File: src/rtl/vector_write_back_pkg.sv
// Shared encodings for the vector write-back stage: register file commands,
// register file status codes and the sequencer state encoding.
package vector_write_back_pkg;

  localparam int unsigned RD_W     = 5;
  localparam int unsigned RF_CMD_W = 2;

  localparam logic [RF_CMD_W-1:0] VECTOR_RF_NOP   = 2'd0;
  localparam logic [RF_CMD_W-1:0] VECTOR_RF_WRITE = 2'd1;

  localparam logic [RF_CMD_W-1:0] RF_NOP      = 2'd0;
  localparam logic [RF_CMD_W-1:0] RF_FINISHED = 2'd1;

  typedef enum logic [1:0] {
    ST_IDLE  = 2'd0,
    ST_WRITE = 2'd1,
    ST_WAIT  = 2'd2
  } vwb_state_e;

endpackage

File: src/rtl/vwb_request_fifo.sv
// Small request buffer for the write-back stage; keeps each entry's rd and valid
// bit visible so the hazard check can see every outstanding destination.
module vwb_request_fifo
  import vector_write_back_pkg::*;
#(
  parameter int unsigned DEPTH  = 2,
  parameter int unsigned DATA_W = 256,
  parameter int unsigned LEN_W  = 3
) (
  input  logic                          clk,
  input  logic                          rst_n,
  input  logic                          push_i,
  input  logic                          pop_i,
  input  logic [RD_W-1:0]               wr_rd_i,
  input  logic [DATA_W-1:0]             wr_data_i,
  input  logic [LEN_W-1:0]              wr_len_i,
  output logic                          full_o,
  output logic                          empty_o,
  output logic [RD_W-1:0]               head_rd_o,
  output logic [DATA_W-1:0]             head_data_o,
  output logic [LEN_W-1:0]              head_len_o,
  output logic [DEPTH-1:0][RD_W-1:0]    entry_rd_o,
  output logic [DEPTH-1:0]              entry_valid_o
);

  localparam int unsigned PTR_W = (DEPTH > 1) ? $clog2(DEPTH) : 1;
  localparam int unsigned CNT_W = $clog2(DEPTH + 1);

  logic [RD_W-1:0]   rd_q   [DEPTH];
  logic [DATA_W-1:0] data_q [DEPTH];
  logic [LEN_W-1:0]  len_q  [DEPTH];
  logic [DEPTH-1:0]  valid_q;
  logic [PTR_W-1:0]  wr_ptr_q, rd_ptr_q;
  logic [CNT_W-1:0]  count_q, count_d;
  logic              push_ok_c, pop_ok_c;

  function automatic logic [PTR_W-1:0] ptr_inc(input logic [PTR_W-1:0] p);
    return (p == PTR_W'(DEPTH - 1)) ? '0 : p + PTR_W'(1);
  endfunction

  assign full_o    = (count_q == CNT_W'(DEPTH));
  assign empty_o   = (count_q == '0);
  assign push_ok_c = push_i && !full_o;
  assign pop_ok_c  = pop_i && !empty_o;

  always_comb begin
    count_d = count_q;
    unique case ({push_ok_c, pop_ok_c})
      2'b10:   count_d = count_q + CNT_W'(1);
      2'b01:   count_d = count_q - CNT_W'(1);
      default: count_d = count_q;
    endcase
  end

  always_ff @(posedge clk or negedge rst_n) begin
    if (!rst_n) begin
      for (int unsigned i = 0; i < DEPTH; i++) begin
        rd_q[i]   <= '0;
        data_q[i] <= '0;
        len_q[i]  <= '0;
      end
      valid_q  <= '0;
      wr_ptr_q <= '0;
      rd_ptr_q <= '0;
      count_q  <= '0;
    end else begin
      if (push_ok_c) begin
        rd_q[wr_ptr_q]    <= wr_rd_i;
        data_q[wr_ptr_q]  <= wr_data_i;
        len_q[wr_ptr_q]   <= wr_len_i;
        valid_q[wr_ptr_q] <= 1'b1;
        wr_ptr_q          <= ptr_inc(wr_ptr_q);
      end
      // Push and pop never target the same slot: push needs !full, pop needs !empty.
      if (pop_ok_c) begin
        valid_q[rd_ptr_q] <= 1'b0;
        rd_ptr_q          <= ptr_inc(rd_ptr_q);
      end
      count_q <= count_d;
    end
  end

  assign head_rd_o   = rd_q[rd_ptr_q];
  assign head_data_o = data_q[rd_ptr_q];
  assign head_len_o  = len_q[rd_ptr_q];

  always_comb begin
    entry_rd_o    = '0;
    entry_valid_o = valid_q;
    for (int unsigned i = 0; i < DEPTH; i++) begin
      entry_rd_o[i] = rd_q[i];
    end
  end

endmodule

File: src/rtl/vector_write_back.sv
// Vector write-back stage: buffers results, issues one register file write per
// request and retires it on RF completion. Define VWB_MASK_EN for masked merge.
module vector_write_back
  import vector_write_back_pkg::*;
#(
  parameter int unsigned LEN              = 32,
  parameter int unsigned VECTOR_SIZE      = 8,
  parameter int unsigned ENTRY_INDEX_SIZE = 3,
  parameter int unsigned FIFO_DEPTH       = 2
) (
  input  logic                          clk,
  input  logic                          rst,
  input  logic                          rdy_in,
  input  logic                          in_valid,
  output logic                          in_ready,
  input  logic [RD_W-1:0]               in_rd,
  input  logic [VECTOR_SIZE*LEN-1:0]    in_data,
  input  logic [VECTOR_SIZE*LEN-1:0]    in_old,
  input  logic [VECTOR_SIZE-1:0]        in_mask,
  input  logic [ENTRY_INDEX_SIZE-1:0]   in_length,
  output logic [RF_CMD_W-1:0]           rf_signal,
  output logic [RD_W-1:0]               rd,
  output logic [VECTOR_SIZE*LEN-1:0]    data,
  output logic [ENTRY_INDEX_SIZE-1:0]   length,
  output logic                          write_back_enabled,
  input  logic [RF_CMD_W-1:0]           rf_status,
  output logic                          wb_done,
  input  logic [RD_W-1:0]               query_rs,
  output logic                          hazard
);

  localparam int unsigned DATA_W = VECTOR_SIZE * LEN;

  vwb_state_e                    state_q, state_d;
  logic [RF_CMD_W-1:0]           rf_signal_q, rf_signal_d;
  logic [RD_W-1:0]               rd_q, rd_d;
  logic [DATA_W-1:0]             data_q, data_d;
  logic [ENTRY_INDEX_SIZE-1:0]   length_q, length_d;
  logic                          wbe_q, wbe_d;
  logic                          wb_done_q, wb_done_d;

  logic                          fifo_full_c, fifo_empty_c;
  logic [RD_W-1:0]               head_rd_c;
  logic [DATA_W-1:0]             head_data_c;
  logic [ENTRY_INDEX_SIZE-1:0]   head_len_c;
  logic [FIFO_DEPTH-1:0][RD_W-1:0] entry_rd_c;
  logic [FIFO_DEPTH-1:0]         entry_valid_c;
  logic                          push_c, pop_c, fsm_pop_c, hazard_c;
  logic [DATA_W-1:0]             enq_data_c;

`ifdef VWB_MASK_EN
  // Merge at enqueue so the buffer only ever stores the final write data.
  always_comb begin
    enq_data_c = in_old;
    for (int unsigned i = 0; i < VECTOR_SIZE; i++) begin
      if (in_mask[i]) enq_data_c[i*LEN +: LEN] = in_data[i*LEN +: LEN];
    end
  end
`else
  logic unused_c;
  assign enq_data_c = in_data;
  assign unused_c   = ^{in_mask, in_old};
`endif

  assign in_ready = rdy_in && !fifo_full_c;
  assign push_c   = in_valid && in_ready;
  assign pop_c    = fsm_pop_c && rdy_in;

  vwb_request_fifo #(
    .DEPTH  (FIFO_DEPTH),
    .DATA_W (DATA_W),
    .LEN_W  (ENTRY_INDEX_SIZE)
  ) u_fifo (
    .clk           (clk),
    .rst_n         (rst),
    .push_i        (push_c),
    .pop_i         (pop_c),
    .wr_rd_i       (in_rd),
    .wr_data_i     (enq_data_c),
    .wr_len_i      (in_length),
    .full_o        (fifo_full_c),
    .empty_o       (fifo_empty_c),
    .head_rd_o     (head_rd_c),
    .head_data_o   (head_data_c),
    .head_len_o    (head_len_c),
    .entry_rd_o    (entry_rd_c),
    .entry_valid_o (entry_valid_c)
  );

  // Next state; RF outputs are registered so they line up with the WRITE state.
  always_comb begin
    state_d     = state_q;
    rf_signal_d = VECTOR_RF_NOP;
    wbe_d       = 1'b0;
    rd_d        = rd_q;
    data_d      = data_q;
    length_d    = length_q;
    wb_done_d   = 1'b0;
    fsm_pop_c   = 1'b0;
    unique case (state_q)
      ST_IDLE: begin
        if (!fifo_empty_c) begin
          if (head_len_c != '0) begin
            state_d     = ST_WRITE;
            rf_signal_d = VECTOR_RF_WRITE;
            wbe_d       = 1'b1;
            rd_d        = head_rd_c;
            data_d      = head_data_c;
            length_d    = head_len_c;
          end else begin
            fsm_pop_c = 1'b1;
            wb_done_d = 1'b1;
          end
        end
      end
      ST_WRITE: state_d = ST_WAIT;
      ST_WAIT: begin
        if (rf_status == RF_FINISHED) begin
          state_d   = ST_IDLE;
          fsm_pop_c = 1'b1;
          wb_done_d = 1'b1;
        end
      end
      default: state_d = ST_IDLE;
    endcase
  end

  always_ff @(posedge clk or negedge rst) begin
    if (!rst) begin
      state_q     <= ST_IDLE;
      rf_signal_q <= VECTOR_RF_NOP;
      wbe_q       <= 1'b0;
      rd_q        <= '0;
      data_q      <= '0;
      length_q    <= '0;
      wb_done_q   <= 1'b0;
    end else if (rdy_in) begin
      state_q     <= state_d;
      rf_signal_q <= rf_signal_d;
      wbe_q       <= wbe_d;
      rd_q        <= rd_d;
      data_q      <= data_d;
      length_q    <= length_d;
      wb_done_q   <= wb_done_d;
    end
  end

  always_comb begin
    hazard_c = 1'b0;
    for (int unsigned i = 0; i < FIFO_DEPTH; i++) begin
      if (entry_valid_c[i] && (entry_rd_c[i] == query_rs)) hazard_c = 1'b1;
    end
  end

  assign rf_signal          = rf_signal_q;
  assign write_back_enabled = wbe_q;
  assign rd                 = rd_q;
  assign data               = data_q;
  assign length             = length_q;
  // A pending pulse is held, not lost, while stalled and shows once rdy_in returns.
  assign wb_done            = wb_done_q && rdy_in;
  assign hazard             = hazard_c;

endmodule

File: config.mk
export PLATFORM = ihp-sg13g2
export DESIGN_NAME = vector_write_back
export DESIGN_NICKNAME = d
export VERILOG_FILES = /design/src/rtl/vector_write_back_pkg.sv /design/src/rtl/vwb_request_fifo.sv /design/src/rtl/vector_write_back.sv
export SDC_FILE = /design/constraint.sdc
export NUM_CORES = 1
export LEC_CHECK = 0
export ABC_AREA = 1
export BUFFER_PORTS_ARGS = -buffer_cell sg13g2_buf_4
export CAP_MARGIN = 10
export CORE_MARGIN = 22
export CORE_UTILIZATION = 33
export CTS_BUF_LIST = sg13g2_buf_2 sg13g2_buf_4 sg13g2_buf_8
export DETAILED_ROUTE_END_ITERATION = 12
export PLACE_DENSITY_LB_ADDON = 0.25
export SETUP_SLACK_MARGIN = 0.1
export SLEW_MARGIN = 20
export SYNTH_ARGS = -nofsm -noshare
export SYNTH_HDL_FRONTEND = slang
export SYNTH_SLANG_ARGS = --single-unit
File: constraint.sdc
create_clock -name clk -period 1.5 [get_ports clk]
set_clock_uncertainty 0.05 [all_clocks]
set_input_delay 0.075 -clock clk [delete_from_list [all_inputs] [get_ports clk]]
set_output_delay 0.075 -clock clk [all_outputs]
set_load 0.005 [all_outputs]
# [Yosys cells after proc, flatten, opt, wreduce, memory -nomap -nowiden]
# Index checks and enable logic that the tools add are counted.
[totals] ramBits=0 memories=0 register_bits=804 elab_cells=107 out_inout_bits=270 romBits=0 inputBits=539 latch_bits=0
[op_classes] n_eq_ne=11 bitwise_logic=6 n_mux=43 reduce_logical=19 addsub=4 mul=0 div_mod_pow=0 n_shift=0 order_cmp=7
[op_table] cell="$mux 256" n=4
[op_table] cell="$bwmux 512" n=1
[op_table] cell="$demux 256 s1" n=1
[op_table] cell="$mux 5" n=4
[op_table] cell="$mux 1" n=14
[op_table] cell="$mux 2" n=6
[op_table] cell="$mux 3" n=4
[op_table] cell="$logic_and 1x1->1" n=11
[op_table] cell="$bwmux 10" n=1
[op_table] cell="$eq 5x5->1" n=2
[op_table] cell="$reduce_and 4->1" n=2
[op_table] cell="$bwmux 6" n=1
[op_table] cell="$eq 2x1->1 const B" n=3
[op_table] cell="$eq 2x2->1 const B" n=3
[op_table] cell="$ne 2x2->1 const B" n=3
[op_table] cell="$pmux 2 s3" n=1
[op_table] cell="$demux 5 s1" n=1
[op_table] cell="$ge 2x2->1 const B" n=2
[op_table] cell="$logic_not 2->1" n=2
[op_table] cell="$lt 1x2->1 const B" n=2
[op_table] cell="$not 1->2" n=2
[op_table] cell="$pmux 2 s2" n=1
[op_table] cell="$demux 3 s1" n=1
[op_table] cell="$reduce_bool 3->1" n=1
[op_table] cell="other kinds (13)" n=17

# [Longest topological paths before layout]
# Gate-level depths: netlist (run 1).
[logic_depth] word_depth=12 ltp_mapped=13 mapped_depth_nobuf=11

# [Modules after synthesis]
# From an unflattened synthesis (run 1), not the netlist that was laid out.
[unflattened] cells_unflattened=3485 area_unflattened_um2=66009.6
[by_module_without_submodules] mod="vwb_request_fifo" instances=1 area_per_inst_um2=44391.0 seq_area_each_um2=26160.0 cells_each=2303
[by_module_without_submodules] mod="vector_write_back" instances=1 area_per_inst_um2=21618.6 seq_area_each_um2=13129.0 cells_each=1182

# [Worst setup path before layout (run 1)]
# No wires, ideal clock.
[synth_timing] kind="reg2reg" start="register u_fifo.rd_ptr_q" end="register data_q[171] (netlist: data[171])" path_stages_with_launch=13 t_required_ps=1328 t_arrival_ps=1027 n_path_buf=5 path_slack_ps=301 setup_ps=122 synth_period_minus_slack_ps=1199 path_cell_list="dfrbpq_1 buf_8 nand2_1 nand2_1 nor2_2 nand2_2 nand2_2 nor2_2 buf_4 buf_16 buf_16 buf_16 mux2_1"
[synth_between] elab_chain_len=6 elab_cells_between_ends=9 cone_classes="mux (6); bitwise (1); reduce/logical (2)"
[synth_rtl] item="start: declaration" line="vwb_request_fifo.sv:33" rtl="logic [PTR_W-1:0] wr_ptr_q, rd_ptr_q;"
[synth_rtl] item="start signal: assignment" line="vwb_request_fifo.sv:77" rtl="rd_ptr_q <= ptr_inc(rd_ptr_q);"
[synth_rtl] item="$not 1->2 (not written as such) *" line="vwb_request_fifo.sv:84, vwb_request_fifo.sv:85"
[synth_rtl] item="$mux 3 (not written as such) (3 in a row)" line="vwb_request_fifo.sv:85" rtl="assign head_len_o = len_q[rd_ptr_q];"
[synth_rtl] item="$reduce_bool 3->1" line="vector_write_back.sv:103" rtl="if (head_len_c != '0) begin"
[synth_rtl] item="$reduce_and 4->1 (no line)"
[synth_rtl] item="end signal: assignment" line="vector_write_back.sv:142" rtl="data_q <= data_d;"
[synth_rtl] item="end: declaration" line="vector_write_back.sv:37" rtl="logic [DATA_W-1:0] data_q, data_d;"
# Every way passes the cells marked *; elsewhere a longest branch is shown, timed or not. The select of a mux whose other input is x is not followed.
# A chain may end at the register's enable or synchronous reset.

# [Worst setup path after layout (run 1)]
[layout_timing] start="register u_fifo.count_q[0]" end="register u_fifo.wr_ptr_q"
[layout_between] elab_chain_len=5
[layout_rtl] item="start: declaration" line="vwb_request_fifo.sv:34" rtl="logic [CNT_W-1:0] count_q, count_d;"
[layout_rtl] item="start signal: assignment" line="vwb_request_fifo.sv:79" rtl="count_q <= count_d;"
[layout_rtl] item="$eq 2x2->1 *" line="vwb_request_fifo.sv:41" rtl="assign full_o = (count_q == CNT_W'(DEPTH));"
[layout_rtl] item="$logic_not 1->1 *" line="vwb_request_fifo.sv:43, vector_write_back.sv:65"
[layout_rtl] item="$logic_and 1x1->1" line="vector_write_back.sv:65" rtl="assign in_ready = rdy_in && !fifo_full_c;"
[layout_rtl] item="$logic_and 1x1->1" line="vector_write_back.sv:66" rtl="assign push_c = in_valid && in_ready;"
[layout_rtl] item="$logic_and 1x1->1 *" line="vwb_request_fifo.sv:43" rtl="assign push_ok_c = push_i && !full_o;"
[layout_rtl] item="end signal: assignment" line="vwb_request_fifo.sv:72" rtl="wr_ptr_q <= ptr_inc(wr_ptr_q);"
[layout_rtl] item="end: declaration" line="vwb_request_fifo.sv:33"
# Every way passes the cells marked *; elsewhere a longest branch is shown, timed or not.

==> impl_metrics.py, run 1 <==
metrics = {
    "synthesis": {
        "synth_area_leaders": "dfrbpq_1 (63%), mux2_1 (15%), o21ai_1 (7.6%)",
        "postSynthAreaPerCell_um2": 21.5,
        "syn_area_um2": 62700,
        "yosys-top-cells-count": "dfrbpq_1 (802), nand2_1 (540), mux2_1 (528)",
        "synth_top_area_cell": "dfrbpq_1",
        "ys_types": 28,
        "synth.top_cell.area_share_pct": 62.7,
        "syn-num-nets": 3449,
        "netlist_instances": 2910,
        "yosysWarnings": 1,
        "synth_most_common_cell": "dfrbpq_1",
        "synth_flop_cell": "dfrbpq_1",
        "synth_seq_area_share_pct": 62.7,
        "synth_seq_cells": 802,
    },
    "worst_setup_path": {
        "worstReg2RegStart": "u_fifo.count_q[0]$_DFFE_PN0P_",
        "critical_path_cell_count": 16,
        "path_class": "register to register",
        "endpoint_kind": "register",
        "r2r-end": "u_fifo.wr_ptr_q$_DFFE_PN0P_",
        "cp.arrival_ns": 1.65,
        "crit_end": "u_fifo.wr_ptr_q$_DFFE_PN0P_",
        "r2r_slack_ns": 0.1,
        "crit_family": "buffers and inverters",
        "cp_common_cell": "buf_1",
        "path_cells": "inv_2 -> a21oi_2 -> nand2_2 -> buf_1 -> buf_1 -> buf_1 -> buf_1 -> buf_1 -> buf_1 -> buf_1 -> buf_1 -> buf_1 -> buf_1 -> buf_1 -> buf_1 -> xnor2_1",
        "cp-start-kind": "register",
        "startpoint": "u_fifo.count_q[0]$_DFFE_PN0P_",
        "worst-path-buf-inv": 13,
        "max_stage_delay_ns": 0.21,
        "r2r_cells": 16,
        "cp_slowest_cell": "dfrbpq_2",
        "path_max_fanout": 4,
        "critPathRequiredTime_ns": 1.75,
    },
    "sta": {
        "hold_viol": 0,
        "drv_slew": 0,
        "setup_viol": 0,
        "tightest_slew_ns": 0.253,
        "rsz0062_at_grt": "yes",
        "fin_crit_ns": 1.40,
        "drv_fanout": 1,
        "fmax_mhz": 713,
        "fin_crit_sh_pct": 93.5,
        "maxSlewHeadroom_pct": 89.9,
        "hold_ws_ns": 0.102,
    },
    "floorplan": {
        "dieArea_um2": 230000,
        "row_count": 115,
        "tap_cells": 0,
        "start_util_pct": 33.1,
        "core_um2": 189000,
        "ios": 809,
        "fp.dieW_um": 480,
        "fp.dieH_um": 480,
    },
    "flow_run": {
        "maxCapViolCount": 0,
    },
    "cts": {
        "clkTransAtPathRegs_ns": 0.04,
        "cts_tree": "done",
        "clock_latency_ns": 0.42,
        "cts_made_buffers": 118,
        "cts_root_buffer": "buf_8",
        "clock_path_buffers": 3,
        "cts.sinks": 802,
        "cts-htree-levels": 4,
    },
    "global_route": {
        "grt_overflow_total": 0,
        "gr-usage-all-layers_pct": 7.52,
        "antenna_found_initial": 0,
        "grt_pass1_wl_mm": 199,
        "grt_pass1_vias": 26200,
        "grt_max_degree": 17,
    },
    "finish": {
        "antenna_cells": 0,
        "area.growth.synth_to_final_pct": 29.6,
        "drive_gt1_share_pct": 22.7,
        "fin_nets": 4720,
        "fillers": 10900,
    },
    "routing": {
        "drc": 0,
        "routed_wirelength_mm": 136,
        "via_per_inst": 5.65,
        "postRouteAntennaNets": 0,
        "via_count": 23700,
        "drt-pass1-iter-count": 5,
        "drt-initial-drc-count": 759,
        "avgRoutedWirePerCell_um": 32.4,
    },
    "pwr": {
        "power_density_nw_per_um2": 1000,
        "combPwrFrac_pct": 28.8,
        "clkPwrFrac_pct": 14.4,
        "seqPwrFrac_pct": 56.7,
        "p_sw_mw": 18.4,
        "p_total_mw": 81.6,
        "max-vdd-ir-drop_v": 0.0171,
        "swShare_pct": 22.6,
        "internal-power_mw": 63.2,
        "p_leak_nw": 7460,
    },
    "min_path": {
        "hp-class": "input port to register",
    },
    "outcome": {
        "outcome": "complete, but fails checks",
        "violations": "max-fanout violations",
    },
    "place": {
        "dpl.hpwl_mm": 106,
        "io_buffers": 543,
        "gp_congestion": 0.572,
    },
}
[area by class of cell]
cell class | instances | area, um^2 | share of cell area (%)
Clock buffer | 130 | 3070 | 3.77
Clock inverter | 3 | 16.3 | 0.0201
Inverter | 277 | 1520 | 1.88
Multi-Input combinational cell | 1646 | 18800 | 23.2
Sequential cell | 802 | 39300 | 48.4
Tie cell | 1 | 7.26 | 0.00893
Timing Repair Buffer | 1335 | 18500 | 22.8
[metal layers]
metal,wire (um),share of wire (%),vias to the layer above,global-route usage [%]
Metal3,67700,50,103,13.7
Metal4,562,0.41,0,0.00362
Metal2,67700,50,10700,16.6
Metal1,-,-,12900,-
Metal5,0,0,-,0
[worst reg2reg max path, delay by kind of cell, from the launching register on]
kind | cells | stage delay (ns)
flip-flops | 1 | 0.21
AND/OR/NAND/NOR | 1 | 0.10
XOR/XNOR | 1 | 0.08
buffers and inverters | 13 | 0.79
AO/OA/AOI/OAI | 1 | 0.07
[repair_timing]
action | 4_1_cts | 5_1_grt
gates resized for setup | 45 | 98
setup endpoints to repair | 256 | 418
pin swaps | 7 | 10
setup buffers | 20 | 11
hold buffers | 271 | 0
hold endpoints to repair | 544 | 0
[power groups by stage]
stage	Combinational [mW]	Clock [mW]	Sequential, mW
floorplan	13.7	0	45.6
global placement	22.0	0	46.6
detailed placement	22.2	0	46.7
CTS	23.1	12.0	46.4
global route	25.9	12.7	47.1
finish	23.5	11.8	46.3
[registers in the layout, indices dropped and copies added, names as in the netlist]
| register | count |
|---|---|
| u_fifo.count_q | 2 |
| u_fifo.entry_valid_o | 2 |
| data | 256 |
| u_fifo.wr_ptr_q | 1 |
| u_fifo.data_q | 512 |
| rd | 5 |
| wb_done_q | 1 |
| rf_signal | 1 |
| u_fifo.rd_ptr_q | 1 |
| u_fifo.len_q | 6 |
| length | 3 |
| state_q | 2 |
| u_fifo.entry_rd_o | 10 |
[stage by stage]
step / cell area [um^2] / setup slack, ns / std cells / setup TNS [ns] / utilization (%)
4_1_cts: 80400 / 0.0930 / 4183 / 0 / 42.5
6_report: 81300 / 0.0977 / 4194 / 0 / 42.9
5_1_grt: 81300 / 0.0151 / 4194 / 0 / 42.9
2_1_floorplan: 62700 / 0.301 / 2910 / 0 / -
3_5_place_dp: 72600 / -0.148 / 3759 / -1.05 / 38.3
3_3_place_gp: 72500 / 0.0168 / 3757 / 0 / 38.3
[how the worst min path moves through the flow]
stage                       from                              to  slack [ns]  depth (start not counted)
finish              rf_status[0]           wb_done_q$_DFFE_PN0P_        0.10                          5
global route        in_data[103]  u_fifo.data_q[359]$_DFFE_PN0P_        0.05                          4
CTS                 rf_status[0]           wb_done_q$_DFFE_PN0P_        0.03                          5
detailed placement  in_data[100]  u_fifo.data_q[356]$_DFFE_PN0P_        0.20                          3
global placement    in_data[234]  u_fifo.data_q[490]$_DFFE_PN0P_        0.19                          3
floorplan                    rst             data[0]$_DFFE_PN0P_        0.12                          0
[cell families after synthesis]
logic type                Yosys count  share of synthesized area, %
AOI/OAI and AO/OA                 538                          7.82
xor gates and xnor gates            8                         0.185
buffers and inverters             461                          7.33
DFF                               802                          62.7
muxes                             528                          15.3
other                               1                        0.0116
and+or+nand+nor                   572                          6.71
[placed cells by master (no fill, tap or decap), drive strengths merged]
| cell type | count |
|---|---|
| nand4 | 2 |
| nor2 | 16 |
| nand2 | 544 |
| xnor2 | 5 |
| a21o | 1 |
| a22oi | 2 |
| nor4 | 1 |
| nor2b | 2 |
| nand3 | 6 |
| inv | 280 |
| nand2b | 1 |
| a21oi | 6 |
| a221oi | 2 |
| o21ai | 527 |
| dfrbpq | 802 |
| xor2 | 3 |
| tielo | 1 |
| mux2 | 528 |
| dlygate4sd3 | 271 |
| buf | 1194 |
Power figures use the tool's default switching activity.
==> run 2, diff against run 1 <==
CORE_UTILIZATION = 50   (was 33)
==> run 2 against run 1 <==
Compared with the run above:
- the flow still finishes with violations (max-fanout violations)
- critical endpoint is now data[42]$_DFFE_PN0P_
- via count rose by 4.5%
- routed wire length fell by 2.0%
- sequential share of layout area is 0.52 points higher
- highest routed layer unchanged
- critical path depth fell by 7
- critical path type unchanged
- largest cell class unchanged
- register-to-register slack better by 0.05 ns
==> impl_metrics.py, run 2 (same netlist as run 1, synthesis figures left out) <==
metrics = {
    "routing": {
        "via_count": 24700,
        "route.metal4.wl_mm": 2.38,
        "via_per_inst": 5.93,
        "drt-pass1-iter-count": 5,
        "postRouteAntennaNets": 0,
        "drc": 0,
        "drt-initial-drc-count": 1161,
        "routed_wirelength_mm": 133,
        "avgRoutedWirePerCell_um": 32.0,
        "metal2Wirelength_mm": 71.5,
        "route.metal3.wl_mm": 59.4,
    },
    "sta": {
        "drv_fanout": 1,
        "fin_crit_ns": 1.35,
        "setup_viol": 0,
        "hold_viol": 0,
        "drv_slew": 0,
        "rsz0062_at_grt": "yes",
        "tightest_slew_ns": 0.267,
        "maxSlewHeadroom_pct": 89.3,
        "fin_crit_sh_pct": 90.2,
        "fmax_mhz": 739,
    },
    "finish": {
        "register_area_um2": 39300,
        "final_cell_mix": "dfrbpq_1 (798), buf_4 (580), nand2_1 (534)",
        "fin_nets": 4697,
        "drive_gt1_share_pct": 22.0,
        "fillers": 5448,
        "layout_commonest_cell": "dfrbpq_1",
        "antenna_cells": 0,
        "post-route-util_pct": 64.6,
        "largest-register": "u_fifo.data_q",
        "largest_reg_flops": 512,
        "area.growth.synth_to_final_pct": 28.2,
        "multi_input_area_um2": 18800,
    },
    "worst_setup_path": {
        "path_class": "register to register",
        "path_max_fanout": 8,
        "cp.arrival_ns": 1.57,
        "endpoint_kind": "register",
        "cp-start-kind": "register",
        "critPathRequiredTime_ns": 1.72,
    },
    "global_route": {
        "top_usage_layer": "Metal2",
        "grt_overflow_total": 0,
        "antenna_found_initial": 0,
        "grt_pass1_wl_mm": 201,
        "grt_use_metal2_pct": 26.1,
        "gr-usage-metal3_pct": 17.4,
        "use_metal4_pct": 0.135,
        "grt_max_degree": 17,
        "gr-usage-all-layers_pct": 10.7,
        "grt_pass1_vias": 26700,
    },
    "flow_run": {
        "maxCapViolCount": 0,
    },
    "floorplan": {
        "fp.dieW_um": 398,
        "ios": 809,
        "core_um2": 124000,
        "dieArea_um2": 158000,
        "tap_cells": 0,
        "start_util_pct": 50.4,
        "row_count": 93,
        "fp.dieH_um": 398,
    },
    "cts": {
        "clock_path_buffers": 3,
        "cts_tree": "done",
        "cts_made_buffers": 118,
        "clkTransAtPathRegs_ns": 0.03,
        "clock_latency_ns": 0.39,
        "cts.sinks": 802,
        "cts_root_buffer": "buf_8",
        "cts-htree-levels": 4,
    },
    "outcome": {
        "violations": "max-fanout violations",
        "outcome": "complete, but fails checks",
    },
    "min_path": {
        "hp-class": "input port to register",
    },
    "pwr": {
        "max-vdd-ir-drop_v": 0.0189,
        "p_total_mw": 81.2,
        "p_leak_nw": 3520,
        "power_density_nw_per_um2": 1010,
    },
    "place": {
        "dpl.hpwl_mm": 104,
        "io_buffers": 543,
        "gp_congestion": 0.606,
    },
}
-- run 2: cell types whose count changed in the layout (fill, tap and decap cells not counted) --
cell / before / now
buf_4: 590 / 580
inv_4: 1 / 2
dlygate4sd3_1: 271 / 268
inv_1: 273 / 271
buf_16: 19 / 9
buf_8: 200 / 187
buf_2: 114 / 112
buf_1: 271 / 285
-- run 2: where the power goes --
part	internal [mW]	switching, mW
Clock	6.32	5.19
Sequential	43.3	3.45
Combinational	13.0	9.92
Total	62.6	18.6
-- run 2: per-stage QoR --
step	setup slack [ns]	instance area, um^2	hold slack, ns	instances	setup TNS (ns)
after floorplan	0.301	62700	0.122	2910	0
after global placement	0.000282	72000	0.192	3745	0
after detailed placement	-0.0507	72000	0.198	3751	-0.220
after CTS	0.0847	79500	0.0238	4152	0
after global routing	0.0440	80400	0.0189	4169	0
final	0.148	80400	0.0568	4169	0
-- run 2: layer usage --
metal / part of all wire, % / vias up
Metal5: 0 / -
Metal1: - / 12800
Metal2: 54 / 11500
Metal3: 45 / 397
Metal4: 1.8 / 0
-- run 2: worst paths after layout --
| check | depth (start not counted) | endpoint | slack, ns | startpoint |
|---|---|---|---|---|
| max reg2reg | 9 | data[42]$_DFFE_PN0P_ | 0.15 | u_fifo.rd_ptr_q$_DFFE_PN0P_ |
| min | 5 | state_q[1]$_DFFE_PN0P_ | 0.06 | rf_status[0] |
| max in group asynchronous | 6 | u_fifo.entry_rd_o[8]$_DFFE_PN0P_ | 0.19 | rst |
| min reg2reg | 2 | u_fifo.data_q[430]$_DFFE_PN0P_ | 0.25 | u_fifo.data_q[430]$_DFFE_PN0P_ |
| max | 9 | data[42]$_DFFE_PN0P_ | 0.15 | u_fifo.rd_ptr_q$_DFFE_PN0P_ |
| min in group asynchronous | 3 | u_fifo.data_q[368]$_DFFE_PN0P_ | 0.41 | rst |
-- run 2: repair_timing --
action / CTS / global route
resized for setup: 18 / 128
setup endpoints to repair: 188 / 433
pin swaps: 0 / 9
hold endpoints to repair: 535 / 0
setup buffers: 2 / 17
hold buffers: 268 / 0
-- run 2: layout make-up --
class	instances	area share, %
flip-flops and latches	802	48.9
inverters	277	1.89
tie cells	1	0.00903
clock inverters	2	0.0226
repair buffers	1312	22.0
clock buffers	129	3.79
multi-input cells	1646	23.4
-- run 2: critical path, stage by stage, from the launching register on --
cell and delay (ns):
dfrbpq_2 0.23, buf_1 0.09, o21ai_1 0.09, nand2_2 0.05, nand2_2 0.06, nor2_2 0.13, buf_8 0.14, buf_8 0.09
buf_4 0.13, mux2_1 0.17
